`src/rtl/alarm_responder.sv`:
```
// alarm_responder: turns the raw "time == alarm" level into a user-facing alarm.
// Blinks the LEDs and gates the buzzer while ringing. Handles STOP (push2) and
// SNOOZE (push3). Auto-silences after RING_SEC unanswered seconds, and flags
// that timeout through the sticky missed output.
module alarm_responder #(
  parameter int unsigned SNOOZE_SEC = 300,
  parameter int unsigned RING_SEC   = 60,
  parameter int unsigned MAX_SNOOZE = 3,
  parameter int unsigned CNT_W      = 9
) (
  input  logic       clk50,
  input  logic       reset_n,
  input  logic       tick_1hz,
  input  logic       alarm_match,
  input  logic       push2,
  input  logic       push3,
  output logic [7:0] ledg,
  output logic       buzzer,
  output logic [1:0] state_o,
  output logic [1:0] snooze_cnt,
  output logic       missed
);

  typedef enum logic [1:0] {
    StIdle    = 2'd0,
    StRinging = 2'd1,
    StSnooze  = 2'd2,
    StDone    = 2'd3
  } state_e;

  localparam logic [CNT_W-1:0] RingLoad   = CNT_W'(RING_SEC);
  localparam logic [CNT_W-1:0] SnoozeLoad = CNT_W'(SNOOZE_SEC);
  localparam logic [CNT_W-1:0] CntOne     = CNT_W'(1);

  // Button synchronizers. They reset to 1, the released level of an active-low button.
  logic [1:0] stop_sync_q;
  logic       stop_prev_q;
  logic [1:0] snz_sync_q;
  logic       snz_prev_q;
  logic       stop_press;
  logic       snz_press;

  // 2-FF synchronizer plus previous-value FF for edge detection on each button.
  always_ff @(posedge clk50 or negedge reset_n) begin
    if (!reset_n) begin
      stop_sync_q <= 2'b11;
      stop_prev_q <= 1'b1;
      snz_sync_q  <= 2'b11;
      snz_prev_q  <= 1'b1;
    end else begin
      stop_sync_q <= {stop_sync_q[0], push2};
      stop_prev_q <= stop_sync_q[1];
      snz_sync_q  <= {snz_sync_q[0], push3};
      snz_prev_q  <= snz_sync_q[1];
    end
  end

  // A press is the 1->0 edge of the synced level, so a held button counts once.
  assign stop_press = stop_prev_q & ~stop_sync_q[1];
  assign snz_press  = snz_prev_q & ~snz_sync_q[1];

  // Match edge detection.
  logic match_q;
  logic match_rise;

  // Delayed copy of alarm_match, updated every cycle.
  always_ff @(posedge clk50 or negedge reset_n) begin
    if (!reset_n) begin
      match_q <= 1'b0;
    end else begin
      match_q <= alarm_match;
    end
  end

  assign match_rise = alarm_match & ~match_q;

  // Main FSM state and datapath registers.
  state_e           state_q, state_d;
  logic [CNT_W-1:0] ring_cnt_q, ring_cnt_d;
  logic [CNT_W-1:0] snz_cnt_q, snz_cnt_d;
  logic             phase_q, phase_d;
  logic [1:0]       snooze_cnt_q, snooze_cnt_d;
  logic             missed_q, missed_d;
  logic [7:0]       ledg_q, ledg_d;
  logic             buzzer_q, buzzer_d;
  logic             snooze_allowed;

  assign snooze_allowed = 32'(snooze_cnt_q) < MAX_SNOOZE;

  // State and output registers. Outputs update on the same edge as the state.
  always_ff @(posedge clk50 or negedge reset_n) begin
    if (!reset_n) begin
      state_q      <= StIdle;
      ring_cnt_q   <= '0;
      snz_cnt_q    <= '0;
      phase_q      <= 1'b0;
      snooze_cnt_q <= 2'd0;
      missed_q     <= 1'b0;
      ledg_q       <= 8'h00;
      buzzer_q     <= 1'b0;
    end else begin
      state_q      <= state_d;
      ring_cnt_q   <= ring_cnt_d;
      snz_cnt_q    <= snz_cnt_d;
      phase_q      <= phase_d;
      snooze_cnt_q <= snooze_cnt_d;
      missed_q     <= missed_d;
      ledg_q       <= ledg_d;
      buzzer_q     <= buzzer_d;
    end
  end

  // Next-state logic. Priority is stop > snooze > tick: a button press loads
  // the counters and swallows a simultaneous tick.
  always_comb begin
    state_d      = state_q;
    ring_cnt_d   = ring_cnt_q;
    snz_cnt_d    = snz_cnt_q;
    phase_d      = phase_q;
    snooze_cnt_d = snooze_cnt_q;
    missed_d     = missed_q;

    // Stop acknowledges a missed alarm in any state.
    if (stop_press) begin
      missed_d = 1'b0;
    end

    unique case (state_q)
      StIdle: begin
        if (match_rise) begin
          state_d    = StRinging;
          ring_cnt_d = RingLoad;
          phase_d    = 1'b1;
        end
      end
      StRinging: begin
        if (stop_press) begin
          state_d = StDone;
        end else if (snz_press && snooze_allowed) begin
          state_d      = StSnooze;
          snz_cnt_d    = SnoozeLoad;
          snooze_cnt_d = snooze_cnt_q + 2'd1;
        end else if (tick_1hz) begin
          if (ring_cnt_q == CntOne) begin
            state_d  = StDone;
            missed_d = 1'b1;
          end else begin
            ring_cnt_d = ring_cnt_q - CntOne;
            phase_d    = ~phase_q;
          end
        end
      end
      StSnooze: begin
        // Further snooze presses are ignored here.
        if (stop_press) begin
          state_d = StDone;
        end else if (tick_1hz) begin
          if (snz_cnt_q == CntOne) begin
            state_d    = StRinging;
            ring_cnt_d = RingLoad;
            phase_d    = 1'b1;
          end else begin
            snz_cnt_d = snz_cnt_q - CntOne;
          end
        end
      end
      StDone: begin
        // Wait for the matching minute to end so the same match cannot re-arm.
        if (!alarm_match) begin
          state_d      = StIdle;
          snooze_cnt_d = 2'd0;
        end
      end
      default: begin
        state_d = StIdle;
      end
    endcase
  end

  // Output decode from the next state, so the outputs are registered with the state.
  always_comb begin
    ledg_d   = 8'h00;
    buzzer_d = 1'b0;
    if (state_d == StRinging && phase_d) begin
      ledg_d   = 8'hFF;
      buzzer_d = 1'b1;
    end else if (state_d == StSnooze) begin
      ledg_d = 8'h01;
    end
  end

  assign ledg       = ledg_q;
  assign buzzer     = buzzer_q;
  assign state_o    = state_q;
  assign snooze_cnt = snooze_cnt_q;
  assign missed     = missed_q;

endmodule

```
`config.mk`:
```
export PLATFORM = ihp-sg13g2
export DESIGN_NAME = alarm_responder
export DESIGN_NICKNAME = d
export VERILOG_FILES = /design/src/rtl/alarm_responder.sv
export SDC_FILE = /design/constraint.sdc
export NUM_CORES = 1
export LEC_CHECK = 0
export ABC_AREA = 1
export BUFFER_PORTS_ARGS = -buffer_cell sg13g2_buf_2
export CORE_UTILIZATION = 53
export CTS_CLUSTER_DIAMETER = 40
export DETAILED_ROUTE_END_ITERATION = 8
export PLACE_DENSITY = 0.77
export SLEW_MARGIN = 15
export SYNTH_ARGS = -nofsm -noshare
export SYNTH_HDL_FRONTEND = slang
export SYNTH_SLANG_ARGS = --single-unit
```
`constraint.sdc`:
```
create_clock -name clk50 -period 1 [get_ports clk50]
set_clock_uncertainty 0.1 [all_clocks]
set_input_delay 0.1 -clock clk50 [delete_from_list [all_inputs] [get_ports clk50]]
set_output_delay 0.1 -clock clk50 [all_outputs]
set_load 0.01 [all_outputs]
```
After elaboration in Yosys (flattened, before gate mapping)
Index checks and enable logic that the tools add are counted.
{"block": "op_classes", "n_addsub": 3, "n_lt_le_gt_ge": 1, "n_eq_ne": 18, "n_mux": 47, "n_bitwise": 7, "n_reduce_logical": 9}
{"cell": "2-to-1 mux 9 bit", "count": 13}
{"cell": "one-hot mux 9 bit (3 select lines)", "count": 1}
{"cell": "2-to-1 mux 2 bit", "count": 12}
{"cell": "!= test 2 bit (second input constant)", "count": 11}
{"cell": "equality test 9 x 1 -> 1 bit (second input constant)", "count": 2}
{"cell": "one-hot mux 9 bit (2 select lines)", "count": 1}
{"cell": "subtractor 9 x 1 -> 9 bit (second input constant)", "count": 2}
{"cell": "2-to-1 mux 1 bit", "count": 16}
{"cell": "AND reduction 9 bit", "count": 1}
{"cell": "2-to-1 mux 8 bit", "count": 1}
{"cell": "one-hot mux 2 bit (4 select lines)", "count": 1}
{"cell": "equality test 2 bit (second input constant)", "count": 3}
{"cell": "AND reduction 6 bit", "count": 1}
{"cell": "equality test 2 x 1 -> 1 bit (second input constant)", "count": 2}
{"cell": "inverter 1 bit", "count": 4}
{"cell": "one-hot mux 2 bit (2 select lines)", "count": 1}
{"cell": "AND reduction 4 bit", "count": 1}
{"cell": "nonzero test 2 bit", "count": 2}
{"cell": "bitwise AND 1 bit", "count": 3}
{"cell": "one-hot mux 1 bit (3 select lines)", "count": 1}
{"cell": "nonzero test 3 bit", "count": 1}
{"cell": "adder 2 x 1 -> 2 bit (second input constant)", "count": 1}
{"cell": "logical AND 1 bit", "count": 2}
{"cell": "logical NOT 2 bit", "count": 1}
{"cell": "less-than comparator 2 bit (second input constant)", "count": 1}
{"block": "word_totals", "register_bits": 40, "inputBits": 6, "output_inout_bits": 14, "word_cells": 98}

Depth between registers and ports, before layout
Gate-level depths: netlist of run 1.
{"block": "depth", "depth_word": 9, "ltp_mapped": 11, "depth_no_buf": 11}

Worst setup path after synthesis of run 1
Ideal clock, no wire load.
{"block": "synth_timing", "path_kind": "reg2reg", "from": "register snz_cnt_q[0]", "to": "register snz_cnt_q[6]", "setup_time_ps": 127, "arrival_time_ps": 874, "required_ps": 773, "path_slack_ps": -101, "path_stages_with_launch": 11, "path_buffers": 2, "period_less_slack_ps": 1101, "path_cell_list": "dfrbpq_1 > inv_4 > nor2_2 > nand4_1 > nand3_1 > nand2_1 > nand2b_2 > buf_8 > buf_16 > nand2_2 > o21ai_1"}
{"block": "synth_between", "elab_chain_cells": 5, "word_cells_on_any_way": 8, "classes_between": "1 x add/sub; 2 x eq/ne; 4 x mux; 1 x reduce/logical"}
{"element": "start, declared", "line": "80", "text": "logic [CNT_W-1:0] snz_cnt_q, snz_cnt_d;"}
{"element": "start signal, assigned", "line": "104", "text": "snz_cnt_q <= snz_cnt_d;"}
{"element": "subtractor 9 x 1 -> 9 bit", "line": "163", "text": "snz_cnt_d = snz_cnt_q - CntOne;"}
{"element": "2-to-1 mux 9 bit", "line": "158", "text": "if (snz_cnt_q == CntOne) begin"}
{"element": "2-to-1 mux 9 bit", "line": "157", "text": "end else if (tick_1hz) begin"}
{"element": "2-to-1 mux 9 bit", "line": "155", "text": "if (stop_press) begin"}
{"element": "one-hot mux 9 bit (2 select lines)", "line": "128", "text": "unique case (state_q)"}
Parallel ways exist; a longest one is shown, timed or not. The select of a mux whose other input is x is not followed.
A chain may end at the register's enable or synchronous reset.

Worst setup path after layout of run 1
{"block": "layout_timing", "from": "register snz_cnt_q[2]", "to": "register ledg_q[0], in the netlist ledg[0]"}
{"block": "layout_between", "word_cells_on_any_way": 14, "classes_between": "3 x eq/ne; 10 x mux; 1 x reduce/logical"}
{"element": "equality test 9 x 1 -> 1 bit", "line": "158"}
{"element": "2-to-1 mux 1 bit", "line": "158"}
{"element": "2-to-1 mux 1 bit", "line": "157"}
{"element": "2-to-1 mux 1 bit", "line": "155"}
{"element": "one-hot mux 1 bit (3 select lines)", "line": "128"}
{"element": "named net phase_d", "line": "81", "text": "logic phase_q, phase_d;"}
{"element": "logical AND 1 bit", "line": "184", "text": "if (state_d == StRinging && phase_d) begin"}
{"element": "2-to-1 mux 8 bit", "line": "184"}
{"element": "named net ledg_d[0]", "line": "84", "text": "logic [7:0] ledg_q, ledg_d;"}
{"element": "end signal, assigned", "line": "108", "text": "ledg_q <= ledg_d;"}
{"element": "end, declared", "line": "84"}
The timed path passes the listed nets, and every way through them passes these cells.

==> impl_metrics.toml, run 1 <==
[status]
status = "finished, violations left"
violations = "setup timing"

[cells_and_area]
final_cells = 360
fin_nets = 361
fin_util_pct = 73.2
area_delta_synth_final_pct = 34.0
drive_gt1_share_pct = 37.2
diodes = 0

[setup_path]
cp_max_fo = 5
crit_path_start_kind = "flip-flop"
critPathArrivalTime_ps = 1170
critPathKind = "reg2reg"
required_ps = 1000
endpoint_kind = "flip-flop"

[grt]
antenna_found_initial = 0
grt_pass1_vias = 1837
grt_usage_pct = 6.57
grt_pass1_wl_um = 10300
grt_max_degree = 9
overflow = 0

[power]
p_int_mw = 4.20
p_leak_nw = 144
ir_worst_vdd_v = 0.0153
p_switching_mw = 2.10
p_per_area_nw_per_um2 = 1350
combPwrFrac_pct = 47.4
switching_share_pct = 33.4
p_seq_share_pct = 41.9
clock_power_share_pct = 10.7

[cts]
root_buffer = "buf_4"
cts_tree = "done"
h-tree-depth = 3
cts.sinks = 33
cts_max_path_buffers = 2
cts_buffers = 9
clk_latency_ps = 220
clk_pin_slew_ps = 40

[timing]
fin_setup_tns_ps = -2900
relSlewSlack_pct = 93.0
min_period_ps = 1170
tightest_slew_ps = 176
drv_fanout = 0
fin_crit_sh_pct = 117
slew_viol_final = 0
hold_viol_final = 0
rsz0062_at_grt = "yes"
finalWorstSetupSlack_ps = -170
fmax_ghz = 0.855
setup_viol = 24

[synthesis]
syn_inst = 243
ys_seq_area_share_pct = 46.3
synth_area_per_cell_um2 = 14.4
synth_warnings = 1
synth_largest_type_area_fraction_pct = 46.3
yosysUniqueCellTypes = 28
syn_nets = 249
syn_area_um2 = 3490
yosysTopAreaCell = "dfrbpq_1"
netlist_top_cells_area = "dfrbpq_1 (46%), nand2_1 (11%), o21ai_1 (6.0%)"
synth-seq-cells = 33

[drt]
drc_errors = 0
vias_per_cell = 5.29
drt-pass1-iter-count = 4
drtIter0Drc = 160
wirelength_um = 6600
detail_route.wl_per_cell_um = 18.3
wl_metal4_um = 199
route.layer.metal2.wl_um = 3770
metal3WireLength_um = 2610
dr_total_vias = 1904
drtAntennaViolNets = 0

[placement]
placed_cells = 327
place_congestion = 0.502
portBuffers = 19
dp_hpwl_um = 4570

[floorplan]
dieHeight_um = 116
start_util_pct = 54.6
die_w_um = 116
tap_cells = 0
io_pins = 20
die_area_um2 = 13500
fp-row-count = 21
core_um2 = 6400

[job]
maxCapViolations = 0

[hold_path]
hold_class = "reg2reg"
==> registers in the layout, indices dropped and copies added (netlist names), 2 cells and up <==
signal / count
ring_cnt_q: 9
ledg: 2
snz_sync_q: 2
snz_cnt_q: 9
stop_sync_q: 2
state_o: 2
snooze_cnt: 2
==> power groups by stage <==
stage | clock network (mW) | registers [mW] | logic (mW)
2_1_floorplan | 0 | 2.72 | 1.64
3_3_place_gp | 0 | 2.62 | 2.46
3_5_place_dp | 0 | 2.63 | 2.53
4_1_cts | 0.682 | 2.63 | 2.69
5_1_grt | 0.757 | 2.67 | 3.28
6_report | 0.676 | 2.64 | 2.99
==> area by class of cell <==
class	instances	area, µm²
clock buffer	9	131
inverter	29	189
fill	282	1720
multi-input combinational	169	1640
timing repair buffer	113	1040
clock inverter	7	38.1
sequential	33	1640
==> cells by family (layout without fill, tap and decap cells) <==
kind of cell | Yosys count | after routing | share of synthesized area (%)
flops | 33 | 33 | 46.3
buf+inv | 41 | 158 | 10.9
simple gates | 134 | 134 | 33.3
xor+xnor | 1 | 1 | 0.415
compound gates | 34 | 34 | 9.19
==> per-layer routing <==
layer   vias to the layer above  GRT usage [%]  part of all wire, %
Metal3                       49           9.83                   39
Metal5                        -              0                 0.29
Metal2                      832           17.5                   57
Metal1                     1021              -                    -
Metal4                        2              0                  3.0
==> metrics by stage <==
step	hold slack [ps]	setup WS (ps)	instance area (µm²)	power, mW
6_report	97.7	-170	4680	6.31
5_1_grt	104	-235	4680	6.71
4_1_cts	13.9	-126	4530	6.01
3_5_place_dp	85.7	-145	4160	5.16
3_3_place_gp	85.6	-127	4160	5.08
2_1_floorplan	32.2	-65.2	3530	4.36
==> repair_timing <==
action	CTS	global route
pin swaps	16	9
hold endpoints to repair	3	1
resized for setup	28	29
setup buffers	9	10
hold buffers	3	1
endpoints found under the setup margin	24	26
==> worst paths after layout <==
| check | start | end | slack (ps) | depth (start not counted) |
|---|---|---|---|---|
| max in group asynchronous | reset_n | snz_cnt_q[5]$_DFFE_PN0P_ | 170 | 3 |
| hold reg to reg | stop_sync_q[0]$_DFF_PN1_ | stop_sync_q[1]$_DFF_PN1_ | 100 | 0 |
| min in group asynchronous | reset_n | ring_cnt_q[8]$_DFFE_PN0P_ | 380 | 2 |
| setup reg to reg | snz_cnt_q[2]$_DFFE_PN0P_ | ledg[0]$_DFF_PN0_ | -170 | 10 |
| setup / recovery | snz_cnt_q[2]$_DFFE_PN0P_ | ledg[0]$_DFF_PN0_ | -170 | 10 |
| hold / removal | stop_sync_q[0]$_DFF_PN1_ | stop_sync_q[1]$_DFF_PN1_ | 100 | 0 |
==> synth_stat cells, drive strengths merged <==
library cell  number
inv               29
nand4              2
and2               1
and3               2
dfrbpq            33
a21o               2
nor3              11
a21oi              9
nor2              27
nand3b             2
xnor2              1
buf               12
nand3             13
o21ai             23
nand2b             9
nand2             62
nor2b              5
==> placed cells by master (no fill, tap or decap), types with 13 or more instances in the layout <==
master / Yosys / routed
o21ai_1: 23 / 23
nand3_1: 13 / 13
buf_1: 7 / 65
buf_2: 0 / 35
dfrbpq_1: 33 / 19
dfrbpq_2: 0 / 14
nor2_1: 23 / 16
nand2_2: 7 / 28
inv_1: 23 / 25
nand2_1: 55 / 34
==> critical path, stage by stage, from the launching register on <==
cell and delay, ps:
dfrbpq_2 190, buf_2 110, nor2_1 110, nand2_2 80, nor3_2 90, nand2_2 70
nand2_2 40, nand2b_1 60, nand3_1 70, nand2_2 70, nand2_1 40
Power figures use the tool's default switching activity.
==> inputs of run 2 (changes only) <==
Settings changed: BUFFER_PORTS_ARGS -buffer_cell sg13g2_buf_2 to -buffer_cell sg13g2_buf_1, CTS_CLUSTER_SIZE from default to 4.
==> run 2 against run 1 <==
The flow still finishes with violations (setup timing). Combinational power hardly changed. Non-clock buffer count increased by 17. Die area stayed put. Flip-flop and latch count unchanged. Sequential power is essentially flat. Wire length is 2.3% higher. Global-route usage is 0.45 points higher. Count of clock-buffer cells in the layout stayed put. Maximum frequency shrank 0.76%. Sequential share of layout area decreased by 0.36 points. Critical path type unchanged. Largest cell class is now sequential cells. Highest routed layer unchanged.
==> impl_metrics.toml, run 2 (synthesis gave the netlist of run 1 again) <==
[status]
status = "finished, violations left"
violations = "setup timing"

[floorplan]
start_util_pct = 54.6
die_area_um2 = 13500
core_um2 = 6400
dieHeight_um = 116
fp-row-count = 21
io_pins = 20
tap_cells = 0
die_w_um = 116

[cells_and_area]
fin_util_pct = 74.0
drive_gt1_share_pct = 28.1
top_regs = "ring_cnt_q: 9 flops, snz_cnt_q: 9 flops"
layout_common_cells = "buf_1 (104), nand2_1 (38), inv_1 (26)"
fin_nets = 378
diodes = 0
area_delta_synth_final_pct = 35.6
final_cells = 377
final_common_cell = "buf_1"

[setup_path]
cp_max_fo = 4
slowest_stage = "dfrbpq_2"
critPathArrivalTime_ps = 1180
cp_top_family = "simple AND/OR/NAND/NOR gates"
endpoint_kind = "flip-flop"
r2r_cells = 9
worst-path-buf-inv = 2
ff2ff_setup_slack_ps = -180
crit_path_max_incr_delay_ps = 200
path_cells = "buf_2, nor3_2, nand2_2, nor3_2, buf_1, nand3_1, nand3_1, nand2_1, nand2_1"
critPathKind = "reg2reg"
crit_path_start_kind = "flip-flop"
required_ps = 1010
rr_endpoint = "snz_cnt_q[8]$_DFFE_PN0P_"
r2r_start = "snz_cnt_q[0]$_DFFE_PN0P_"

[timing]
relSlewSlack_pct = 91.8
min_period_ps = 1180
fin_crit_sh_pct = 118
tightest_slew_ps = 206
setup_viol = 24
finalWorstSetupSlack_ps = -179
hold_viol_final = 0
fmax_ghz = 0.848
rsz0062_at_grt = "yes"
fin_setup_tns_ps = -3070
drv_fanout = 0
slew_viol_final = 0

[cts]
cts.sinks = 33
clk_pin_slew_ps = 40
clk_latency_ps = 220
h-tree-depth = 3
cts_max_path_buffers = 2
cts_buffers = 9
root_buffer = "buf_4"
cts_tree = "done"

[placement]
place_congestion = 0.504
portBuffers = 19
dp_hpwl_um = 4850
pre_cts_ws_ps = -181
placed_cells = 334

[drt]
vias_per_cell = 5.13
detail_route.wl_per_cell_um = 17.9
wirelength_um = 6750
drtIter0Drc = 102
drt-pass1-iter-count = 4
dr_total_vias = 1935
drtAntennaViolNets = 0
drc_errors = 0

[hold_path]
hold_class = "in2async"

[grt]
grt_pass1_wl_um = 10800
grt_pass1_vias = 1844
grt_max_degree = 9
antenna_found_initial = 0
overflow = 0
grt_usage_pct = 7.02

[power]
ir_worst_vdd_v = 0.0112
p_per_area_nw_per_um2 = 1330
p_leak_nw = 139
power_mw = 6.31

[job]
maxCapViolations = 0
run 2: changes by cell type in the layout (fill, tap and decap cells not counted), sizes merged:
cell | before | now
buf | 118 | 136
dlygate4sd3 | 4 | 3
run 2: through the flow:
step	area, µm²	hold slack (ps)
floorplan	3530	32.2
global placement	4180	84.3
detailed placement	4180	88.7
CTS	4620	75.0
global route	4740	79.3
finish	4740	80.3
run 2: area by class of cell:
cell class                      instances  area (µm²)
Sequential cell                        33        1640
Fill cell                             284        1660
Timing Repair Buffer                  130        1120
Inverter                               29         183
Multi-Input combinational cell        169        1620
Clock buffer                            9         131
Clock inverter                          7        38.1
run 2: worst max-delay path by stage:
stage / from / endpoint / slack (ps) / cells past startpoint
floorplan: snz_cnt_q[2]$_DFFE_PN0P_ / ring_cnt_q[1]$_DFFE_PN0P_ / -70 / 7
global route: snz_cnt_q[0]$_DFFE_PN0P_ / snz_cnt_q[6]$_DFFE_PN0P_ / -280 / 10
global placement: snz_cnt_q[2]$_DFFE_PN0P_ / snz_cnt_q[8]$_DFFE_PN0P_ / -160 / 9
finish: snz_cnt_q[0]$_DFFE_PN0P_ / snz_cnt_q[8]$_DFFE_PN0P_ / -180 / 9
CTS: snz_cnt_q[0]$_DFFE_PN0P_ / snz_cnt_q[8]$_DFFE_PN0P_ / -200 / 9
detailed placement: snz_cnt_q[2]$_DFFE_PN0P_ / snz_cnt_q[8]$_DFFE_PN0P_ / -180 / 9
run 2: what timing repair did:
action	CTS	global route
endpoints found under the hold margin	3	0
hold buffers	3	0
setup buffers	18	13
pin swaps	12	9
gates resized for setup	24	23
setup endpoints to repair	24	26
run 2: power breakdown:
part           total [mW]  internal, mW  switching [mW]
Clock               0.679         0.350           0.329
Sequential           2.64          2.45           0.186
Combinational        2.99          1.41            1.58
run 2: routing by layer:
metal / vias to the layer above / track usage [%] / wire [µm] / part of all wire, %
Metal1: 1056 / - / - / -
Metal2: 813 / 19.9 / 3930 / 58
Metal3: 64 / 9.49 / 2530 / 37
Metal4: 2 / 0.140 / 286 / 4.2
Metal5: - / 0 / 7 / 0.10
==> inputs of run 3 (changes only) <==
Settings changed: RECOVER_POWER from default to 50.
==> run 3 against run 2 <==
The flow still finishes with violations (setup timing). Clock power about the same. Hold slack worse by 28 ps. First-iteration DRC count down 5.9%. Power down 0.30%. Worst setup slack better by 8.9 ps. Critical path depth unchanged. Wire length down 0.30%. Non-clock buffer count unchanged. Cell area down 0.73%. Combinational power about the same. Global-route usage unchanged. Utilization down 0.54 points. Largest power group unchanged.
==> impl_metrics.toml, run 3 (synthesis gave the netlist of run 1 again) <==
[hold_path]
hold_class = "in2async"

[cells_and_area]
fin_nets = 378
area_delta_synth_final_pct = 34.6
diodes = 0
top_regs = "ring_cnt_q: 9 flops, snz_cnt_q: 9 flops"
layout_common_cells = "buf_1 (106), nand2_1 (38), inv_1 (26)"
stdcell_area_um2 = 4700
final_common_cell = "buf_1"
n_fill_cell = 288
drive_gt1_share_pct = 27.3

[drt]
vias_per_cell = 5.08
detail_route.wl_per_cell_um = 17.8
drtIter0Drc = 96
route.layer.metal2.wl_um = 3830
top_layer = "Metal4"
drc_errors = 0
dr_total_vias = 1917
metal3WireLength_um = 2520
drt-pass1-iter-count = 4
wirelength_um = 6730
wl_metal4_um = 379
drtAntennaViolNets = 0

[placement]
portBuffers = 19
place_congestion = 0.504
placed_area_um2 = 4180
dp_hpwl_um = 4850

[status]
status = "finished, violations left"
violations = "setup timing"

[timing]
fin_crit_sh_pct = 117
setup_viol = 24
drv_fanout = 0
slew_viol_final = 0
tightest_slew_ps = 237
fmax_ghz = 0.855
min_period_ps = 1170
finalWorstSetupSlack_ps = -170
fin_setup_tns_ps = -2990
hold_viol_final = 0
rsz0062_at_grt = "yes"
relSlewSlack_pct = 90.5

[setup_path]
crit_path_start_kind = "flip-flop"
critPathKind = "reg2reg"
required_ps = 1000
worst-path-buf-inv = 4
cpMostUsedCell = "buf_2"
cp_max_fo = 3
slowest_stage = "dfrbpq_2"
crit_path_max_incr_delay_ps = 200
endpoint_kind = "flip-flop"
path_cells = "inv_4, nor2_2, nand4_1, buf_2, a21oi_2, nand2b_2, buf_2, buf_1, o21ai_1"
cp_top_family = "buffers and inverters"
critPathArrivalTime_ps = 1170

[job]
maxCapViolations = 0

[grt]
grt_max_degree = 9
grt_pass1_vias = 1844
overflow = 0
grt_pass1_wl_um = 10800
grt_usage_pct = 7.02
antenna_found_initial = 0

[floorplan]
tap_cells = 0
io_pins = 20
start_util_pct = 54.6
dieHeight_um = 116
core_um2 = 6400
die_area_um2 = 13500
die_w_um = 116
fp-row-count = 21

[cts]
cts_tree = "done"
cts_max_path_buffers = 2
clk_pin_slew_ps = 40
cts.sinks = 33
clk_latency_ps = 220
h-tree-depth = 3
root_buffer = "buf_4"
cts_buffers = 9

[power]
ir_worst_vdd_v = 0.0112
p_leak_nw = 139
power_mw = 6.29
p_per_area_nw_per_um2 = 1340
## run 3: cell count changes in the layout (fill, tap and decap cells not counted)
| cell | change |
|---|---|
| buf_8 | -2 |
| dfrbpq_1 | +1 |
| dfrbpq_2 | -1 |
| buf_1 | +2 |
## run 3: worst paths after layout
path                                             end                startpoint  cells after the start  slack [ps]
max                        ring_cnt_q[4]$_DFFE_PN0P_  snz_cnt_q[0]$_DFFE_PN0P_                      9        -170
min                                phase_q$_DFF_PN0_                   reset_n                      1          50
max reg2reg                ring_cnt_q[4]$_DFFE_PN0P_  snz_cnt_q[0]$_DFFE_PN0P_                      9        -170
min reg2reg                 stop_sync_q[1]$_DFF_PN1_  stop_sync_q[0]$_DFF_PN1_                      0         100
max in group asynchronous   stop_sync_q[1]$_DFF_PN1_                   reset_n                      3         180
min in group clk50          stop_sync_q[1]$_DFF_PN1_  stop_sync_q[0]$_DFF_PN1_                      0         100
## run 3: worst register-to-register path, stage delays in order, from the launching register on
cell	delay, ps
dfrbpq_2	200
inv_4	30
nor2_2	70
nand4_1	150
buf_2	130
a21oi_2	70
nand2b_2	80
buf_2	100
buf_1	70
o21ai_1	60
## run 3: power by group
part	switching [mW]	internal (mW)	total [mW]
registers	0.185	2.45	2.64
clock network	0.329	0.350	0.679
logic	1.57	1.40	2.97
total	2.09	4.20	6.29
## run 3: metal layers
layer,vias up,track usage (%)
Metal3,69,9.49
Metal4,0,0.140
Metal5,-,0
Metal1,1056,-
Metal2,792,19.9
## run 3: final cells by class
type / instances / area [µm²] / area share [%]
Sequential cell: 33 / 1640 / 34.9
Timing Repair Buffer: 130 / 1090 / 23.2
Inverter: 29 / 183 / 3.90
Multi-Input combinational cell: 169 / 1620 / 34.4
Clock buffer: 9 / 131 / 2.78
Clock inverter: 7 / 38.1 / 0.810
## run 3: metrics by stage
step                util (%)  std cells  hold WS, ps  setup WS [ps]
floorplan                  -        243         32.2          -65.2
global placement        65.3        334         84.3           -157
detailed placement      65.3        334         88.7           -181
CTS                     72.2        370         75.0           -202
global route            73.5        377         53.1           -277
finish                  73.5        377         52.7           -170
## run 3: what timing repair did
item / in CTS / in global routing
endpoints found under the setup margin: 24 / 26
pin swaps: 12 / 9
setup buffers: 18 / 13
hold endpoints to repair: 3 / 0
hold buffers: 3 / 0
gates resized for setup: 24 / 23
